### src/rtl/serial_comparator_gen.sv
// Streaming magnitude comparator for multi-digit operands.
// The operands arrive one RADIX-bit digit pair per valid beat, DIGITS beats
// per operand, least or most significant digit first. A running relation
// (GT/EQ/LT) is folded digit by digit, so the state stays O(1) in DIGITS.
// The final relation is presented on registered flags with a one-cycle done.
module serial_comparator_gen #(
  parameter int RADIX     = 32,
  parameter int DIGITS    = 14,
  parameter bit MSB_FIRST = 1'b0
) (
  input  logic             clk,
  input  logic             rst,
  input  logic             start,
  input  logic             cmp_signed,
  input  logic             abort,
  input  logic             digit_valid,
  input  logic [RADIX-1:0] digit_a,
  input  logic [RADIX-1:0] digit_b,
  output logic             busy,
  output logic             done,
  output logic             a_gt_b,
  output logic             a_eq_b,
  output logic             a_lt_b
);

  localparam int CW = (DIGITS > 1) ? $clog2(DIGITS) : 1;
  localparam logic [CW-1:0] LAST_CNT = CW'(DIGITS - 1);
  localparam logic [CW-1:0] TOP_CNT  = MSB_FIRST ? '0 : LAST_CNT;

  typedef enum logic {IDLE, RUN} state_t;
  typedef enum logic [1:0] {REL_EQ = 2'd0, REL_GT = 2'd1, REL_LT = 2'd2} rel_t;

  state_t        state;
  rel_t          rel;
  logic          lock;
  logic          sgn;
  logic [CW-1:0] cnt;

  // Values seen by the digit being consumed this cycle. In the start cycle
  // the fresh operation's initial values apply, not the stale registers.
  logic          accept_start;
  logic          consume;
  logic          cur_sgn;
  logic          cur_lock;
  logic [CW-1:0] cur_cnt;
  rel_t          cur_rel;
  rel_t          dig_rel;
  rel_t          new_rel;
  logic          new_lock;
  logic          is_last;

  assign busy = (state == RUN);

  // Fold the current digit pair into the running relation.
  // NOTE: every always_comb output gets a default first so no path leaves
  // a signal unassigned, which would otherwise infer a latch.
  always_comb begin
    accept_start = (state == IDLE) && start;
    consume      = digit_valid && (accept_start || (state == RUN));
    cur_sgn      = accept_start ? cmp_signed : sgn;
    cur_lock     = accept_start ? 1'b0       : lock;
    cur_cnt      = accept_start ? '0         : cnt;
    cur_rel      = accept_start ? REL_EQ     : rel;
    is_last      = (cur_cnt == LAST_CNT);

    dig_rel = REL_EQ;
    if ((cur_cnt == TOP_CNT) && cur_sgn) begin
      if ($signed(digit_a) > $signed(digit_b))      dig_rel = REL_GT;
      else if ($signed(digit_a) < $signed(digit_b)) dig_rel = REL_LT;
    end else begin
      if (digit_a > digit_b)      dig_rel = REL_GT;
      else if (digit_a < digit_b) dig_rel = REL_LT;
    end

    new_rel  = cur_rel;
    new_lock = cur_lock;
    if (MSB_FIRST) begin
      // First differing digit is the most significant one: lock it in.
      if (!cur_lock && (dig_rel != REL_EQ)) begin
        new_rel  = dig_rel;
        new_lock = 1'b1;
      end
    end else begin
      // Later digits are more significant: the last difference wins.
      if (dig_rel != REL_EQ) new_rel = dig_rel;
    end
  end

  // Control FSM, operand state and registered result flags.
  // NOTE: sequential state uses non-blocking assignments so every register
  // samples the pre-edge values; later assignments in this block override
  // earlier ones on purpose (e.g. completion overrides the start transition).
  always_ff @(posedge clk or posedge rst) begin
    if (rst) begin
      state  <= IDLE;
      rel    <= REL_EQ;
      lock   <= 1'b0;
      sgn    <= 1'b0;
      cnt    <= '0;
      done   <= 1'b0;
      a_gt_b <= 1'b0;
      a_eq_b <= 1'b0;
      a_lt_b <= 1'b0;
    end else if (abort) begin
      state  <= IDLE;
      cnt    <= '0;
      done   <= 1'b0;
      a_gt_b <= 1'b0;
      a_eq_b <= 1'b0;
      a_lt_b <= 1'b0;
    end else begin
      done <= 1'b0;
      if (accept_start) begin
        sgn    <= cmp_signed;
        rel    <= REL_EQ;
        lock   <= 1'b0;
        cnt    <= '0;
        state  <= RUN;
        a_gt_b <= 1'b0;
        a_eq_b <= 1'b0;
        a_lt_b <= 1'b0;
      end
      if (consume) begin
        rel  <= new_rel;
        lock <= new_lock;
        if (is_last) begin
          state  <= IDLE;
          cnt    <= '0;
          done   <= 1'b1;
          a_gt_b <= (new_rel == REL_GT);
          a_eq_b <= (new_rel == REL_EQ);
          a_lt_b <= (new_rel == REL_LT);
        end else begin
          cnt <= cur_cnt + CW'(1);
        end
      end
    end
  end

endmodule

### config.mk
export PLATFORM = ihp-sg13g2
export DESIGN_NAME = serial_comparator_gen
export DESIGN_NICKNAME = d
export VERILOG_FILES = /design/src/rtl/serial_comparator_gen.sv
export SDC_FILE = /design/constraint.sdc
export NUM_CORES = 1
export LEC_CHECK = 0
export ABC_CLOCK_PERIOD_IN_PS = 1200
export BUFFER_PORTS_ARGS = -buffer_cell sg13g2_buf_1
export CAP_MARGIN = 40
export CORE_UTILIZATION = 48
export DETAILED_ROUTE_END_ITERATION = 8
export GPL_TIMING_DRIVEN = 0
export PLACE_DENSITY = 0.79
export SLEW_MARGIN = 20
export SYNTH_ARGS = -nofsm -noshare
export SYNTH_HDL_FRONTEND = slang
export SYNTH_SLANG_ARGS = --single-unit
### constraint.sdc
create_clock -name clk -period 1.2 [get_ports clk]
set_input_delay 0.06 -clock clk [delete_from_list [all_inputs] [get_ports clk]]
set_output_delay 0.06 -clock clk [all_outputs]
set_load 0.05 [all_outputs]
==> tab_implementation.tex <==
\begin{tabular}{lr}
\hline
Metric & Value \\
\hline
\multicolumn{2}{l}{\textbf{Critical path}} \\
\quad Data arrival time at the worst-slack endpoint & 1.28 ns \\
\quad Kind of critical path & in -> reg \\
\quad Data required time of the worst path & 1.25 ns \\
\quad Critical path launch point type & primary input \\
\quad Worst-case register-to-register setup slack & 0.04 ns \\
\quad Crit-path max FO & 3 \\
\quad Category of the worst setup path capture point & register \\
\quad Ordered list of cells on the worst path & buf\_2, nand2b\_1, and3\_1, buf\_1, and4\_1, nand3\_1, nor4\_2, buf\_2, buf\_2, nand4\_1, o21ai\_1 \\
\quad Delay of the slowest cell on the worst path & 0.17 ns \\
\quad CP most frequent cell & sg13g2\_buf\_2 \\
\quad Cell at the slowest stage of the critical path & sg13g2\_and4\_1 \\
\quad Origin of the critical flop-to-flop path & cnt[3]\$\_DFF\_PP0\_ \\
\quad Depth of the worst register-to-register path & 8 \\
\quad Crit Reg-Reg Endpoint & rel[0]\$\_DFFE\_PP0N\_ \\
\multicolumn{2}{l}{\textbf{Status}} \\
\quad Violated checks & negative setup slack \\
\quad Run status & complete, but fails checks \\
\multicolumn{2}{l}{\textbf{Placed design}} \\
\quad Count of input and output buffers & 73 \\
\quad Placed standard-cell area & 0.00373 mm² \\
\quad Final weighted congestion in routability-driven placement & 0.537 \\
\quad Placed wire-length estimate after detailed placement & 6170 µm \\
\quad DP Worst Slack & -0.351 ns \\
\multicolumn{2}{l}{\textbf{Detailed routing}} \\
\quad Number of DRC markers after the initial detailed-route iteration & 99 \\
\quad Number of nets with antenna violations after routing & 0 \\
\quad Iteration count of the initial detailed-routing pass & 4 \\
\quad Drt total wl & 7480 µm \\
\quad DRC violation count after routing & 0 \\
\quad Total number of vias & 2207 \\
\quad Routed wire per std cell & 19.4 µm \\
\quad Via-per-instance ratio & 5.73 \\
\multicolumn{2}{l}{\textbf{STA}} \\
\quad Number of max-fanout violations in the final report & 0 \\
\quad Min cycle time layout & 1.23 ns \\
\quad Worst slew pin tran & 0.236 ns \\
\quad RSZ-0062 raised after global routing & true \\
\quad Clk\_skew & 0.00108 ns \\
\quad Final-report max-slew violation count & 0 \\
\quad Worst Setup Slack, final & -0.0348 ns \\
\quad Final hold viol count & 0 \\
\quad Relative max-transition margin & 90.6\% \\
\quad Final setup violation count & 5 \\
\quad Fmax & 0.810 GHz \\
\quad Share of the clock period used by the worst path & 103\% \\
\multicolumn{2}{l}{\textbf{Min path}} \\
\quad Worst hold stages & 2 \\
\quad Worst min-delay path endpoint & done\$\_DFF\_PP0\_ \\
\quad Hold WC Path Type & in -> reg \\
\quad Worst hold start & abort \\
\multicolumn{2}{l}{\textbf{Power and ir drop}} \\
\quad Maximum VDD drop & 3.34 mV \\
\quad Internal power & 870 µW \\
\quad Switching pwr & 306 µW \\
\quad Net switching share of the total power & 26.0\% \\
\quad Seq pwr share & 49.4\% \\
\quad Leak & 160 nW \\
\quad Power Dens Cells & 285 mW/mm² \\
\quad Share of power burned in the clock network & 16.0\% \\
\quad Combinational group share of total power & 34.6\% \\
\multicolumn{2}{l}{\textbf{Floorplanning}} \\
\quad Die Outline Area & 0.0135 mm² \\
\quad Tapcells & 0 \\
\quad IO Pins & 75 \\
\quad Rows & 21 \\
\quad Core Footprint & 0.00640 mm² \\
\quad Starting density of the core & 49.6\% \\
\quad Height of the die & 116 µm \\
\quad Floorplan die width & 116 µm \\
\multicolumn{2}{l}{\textbf{Yosys}} \\
\quad Avg Cell Area, Syn & 11.3 µm² \\
\quad Top cell type by total area after synthesis & sg13g2\_dfrbpq\_1 \\
\quad Compound-Gate Fraction of Synth Area & 19.9\% \\
\quad Area share of the leading cell type in the synthesized netlist & 18.5\% \\
\quad Synth Instances & 282 \\
\quad Sequential share of the synthesized area & 18.5\% \\
\quad Largest cells by area after synthesis & sg13g2\_dfrbpq\_1 (19\%), sg13g2\_nand2b\_1 (8.9\%), sg13g2\_nor2b\_1 (8.6\%) \\
\quad FF+latch count, synth & 12 \\
\quad Main combinational cell family by area after synthesis & simple AND/OR/NAND/NOR gates \\
\quad Count of unique library cells instantiated by Yosys & 31 \\
\quad Synth Warn \# & 1 \\
\quad Mapped Nets & 352 \\
\quad XOR/XNOR share of the synthesized area & 7.77\% \\
\quad Post-synthesis instance area & 0.00318 mm² \\
\quad Share of cell area taken by muxes after synthesis & 1.14\% \\
\quad Simple-gate share of the synthesized area & 48.6\% \\
\multicolumn{2}{l}{\textbf{Global route}} \\
\quad Via count of the first global-routing pass & 2114 \\
\quad Gr usage total & 7.29\% \\
\quad Global-route wire length before repair & 11800 µm \\
\quad Overflow left after global routing & 0 \\
\quad Number of antenna violations at the first check in global routing & 0 \\
\quad Largest net degree at the start of global routing & 9 \\
\multicolumn{2}{l}{\textbf{Clock tree}} \\
\quad Clock tree from TritonCTS & built \\
\quad Clock transition time at the flip-flop clock pins of the worst setup and hold paths & 0.04 ns \\
\quad Maximum root-to-sink buffer count & 2 \\
\quad Source-to-sink clock delay at the later pin of the worst-skew pair & 0.17 ns \\
\quad Root buffer cell & sg13g2\_buf\_4 \\
\quad Total number of H-tree levels & 1 \\
\quad Total of hold buffers inserted after clock tree synthesis & 0 \\
\quad Total clock buffers created by CTS & 3 \\
\quad Clock sinks & 12 \\
\multicolumn{2}{l}{\textbf{Final layout}} \\
\quad Ratio of cells with drive above 1 in the final layout & 10.9\% \\
\quad Fill cell count & 365 \\
\quad Area growth from synthesis to layout & 30.0\% \\
\quad Combined area of the multi-input logic cells & 0.00254 mm² \\
\quad Register area & 590 µm² \\
\quad Summed area of non-filler cells in the final layout & 0.00413 mm² \\
\quad Post-layout net count & 456 \\
\quad Antenna diode count & 0 \\
\quad Fraction of the core area covered by cells at the end of the flow & 64.5\% \\
\multicolumn{2}{l}{\textbf{Run}} \\
\quad Max cap viols & 0 \\
\hline
\end{tabular}
==> worst max path at each step <==
stage	start	end	slack (ns)	depth (start not counted)
CTS	digit_b[29]	a_gt_b$_DFF_PP0_	-0.05	10
global route	digit_a[21]	a_lt_b$_DFF_PP0_	-0.15	13
floorplan	digit_b[21]	a_eq_b$_DFF_PP0_	-0.02	9
finish	digit_a[18]	a_eq_b$_DFF_PP0_	-0.03	11
detailed placement	digit_b[28]	a_gt_b$_DFF_PP0_	-0.35	10
global placement	digit_a[30]	a_eq_b$_DFF_PP0_	-0.33	10
==> synthesized netlist by cell type <==
cell             count
sg13g2_a21o_1        3
sg13g2_a21oi_1      22
sg13g2_a21oi_2       1
sg13g2_a221oi_1      7
sg13g2_a22oi_1       4
sg13g2_and2_1        4
sg13g2_and3_1        3
sg13g2_and4_1        2
sg13g2_and4_2        2
sg13g2_buf_4         1
sg13g2_dfrbpq_1     12
sg13g2_inv_1        21
sg13g2_mux2_1        2
sg13g2_nand2_1      24
sg13g2_nand2b_1     31
sg13g2_nand2b_2      1
sg13g2_nand3_1      13
sg13g2_nand3b_1      3
sg13g2_nand4_1       9
sg13g2_nor2_1       25
sg13g2_nor2b_1      30
sg13g2_nor2b_2       1
sg13g2_nor3_1        4
sg13g2_nor3_2        1
sg13g2_nor4_1        8
sg13g2_nor4_2        2
sg13g2_o21ai_1      26
sg13g2_or2_1         2
sg13g2_or3_2         1
sg13g2_xnor2_1      16
sg13g2_xor2_1        1
==> cell families after synthesis <==
| kind of cell | after synthesis |
|---|---|
| XOR/XNOR | 17 |
| multiplexers | 2 |
| buffers and inverters | 22 |
| AND/OR/NAND/NOR | 166 |
| flip-flops | 12 |
| AO/OA/AOI/OAI | 63 |
==> worst max-delay path: cells and delay by family <==
kind | cells | cell delay, ns
compound gates | 1 | 0.11
simple gates | 6 | 0.76
buf+inv | 4 | 0.37
==> layout by cell type, fill, tap and decap left out <==
cell,n
sg13g2_a21oi_1,20
sg13g2_dfrbpq_2,1
sg13g2_nor2b_1,29
sg13g2_and3_1,3
sg13g2_a221oi_1,7
sg13g2_and2_1,3
sg13g2_buf_8,5
sg13g2_buf_1,85
sg13g2_nand2_1,23
sg13g2_nand2b_1,29
sg13g2_nand4_1,9
sg13g2_nor2_1,23
sg13g2_and4_1,2
sg13g2_mux2_1,2
sg13g2_and4_2,2
sg13g2_nor2b_2,2
sg13g2_inv_1,21
sg13g2_o21ai_1,26
sg13g2_or3_2,1
sg13g2_a21oi_2,3
sg13g2_and2_2,1
sg13g2_buf_2,10
sg13g2_nor2_2,2
sg13g2_xor2_1,1
sg13g2_nand3b_1,3
sg13g2_a22oi_1,4
sg13g2_a21o_1,3
sg13g2_nor4_2,6
sg13g2_nand2b_2,3
sg13g2_nor4_1,4
sg13g2_nor3_2,1
sg13g2_nand2_2,1
sg13g2_nor3_1,4
sg13g2_dfrbpq_1,11
sg13g2_or2_1,2
sg13g2_nand3_1,13
sg13g2_xnor2_1,16
sg13g2_buf_4,4
==> routing by layer <==
| metal | GRT usage [%] | up-vias | wire length (µm) |
|---|---|---|---|
| Metal1 | - | 1201 | - |
| Metal2 | 21.0 | 954 | 4500 |
| Metal3 | 9.70 | 50 | 2750 |
| Metal4 | 0 | 2 | 216 |
| Metal5 | 0 | - | 9 |
==> registers in the layout, indices dropped and copies added, names as in the netlist <==
signal,count
done,1
rel,2
sgn,1
cnt,4
busy,1
a_eq_b,1
a_lt_b,1
a_gt_b,1
==> power by group through the flow <==
| stage | Combinational (mW) | Clock (mW) | Sequential, mW |
|---|---|---|---|
| 4_1_cts | 0.379 | 0.194 | 0.580 |
| 6_report | 0.406 | 0.188 | 0.581 |
| 3_3_place_gp | 0.352 | 0 | 0.587 |
| 5_1_grt | 0.451 | 0.210 | 0.582 |
| 3_5_place_dp | 0.361 | 0 | 0.588 |
| 2_1_floorplan | 0.234 | 0 | 0.588 |
==> per-stage QoR <==
stage	TNS (ns)	hold slack (ns)	std cells	total power, mW
final	-0.120	0.0438	385	1.18
after global routing	-0.664	0.0367	385	1.24
after CTS	-0.120	0.0398	377	1.15
after detailed placement	-1.54	0.225	358	0.949
after floorplan	-0.0608	0.189	282	0.823
after global placement	-1.50	0.228	355	0.939
==> layout make-up <==
cell class	count	share of cell area (%)
clock buffers	4	1.23
repair buffers	99	19.8
inverters	21	2.77
flip-flops and latches	12	14.3
multi-input cells	248	61.5
plain buffers	1	0.352
==> repair_timing <==
item                                    4_1_cts  5_1_grt
setup buffers                                15        8
gates resized for setup                      13       19
endpoints found under the setup margin        5        5
pin swaps                                    15       18
No activity file was read; power rests on OpenSTA's default activity.
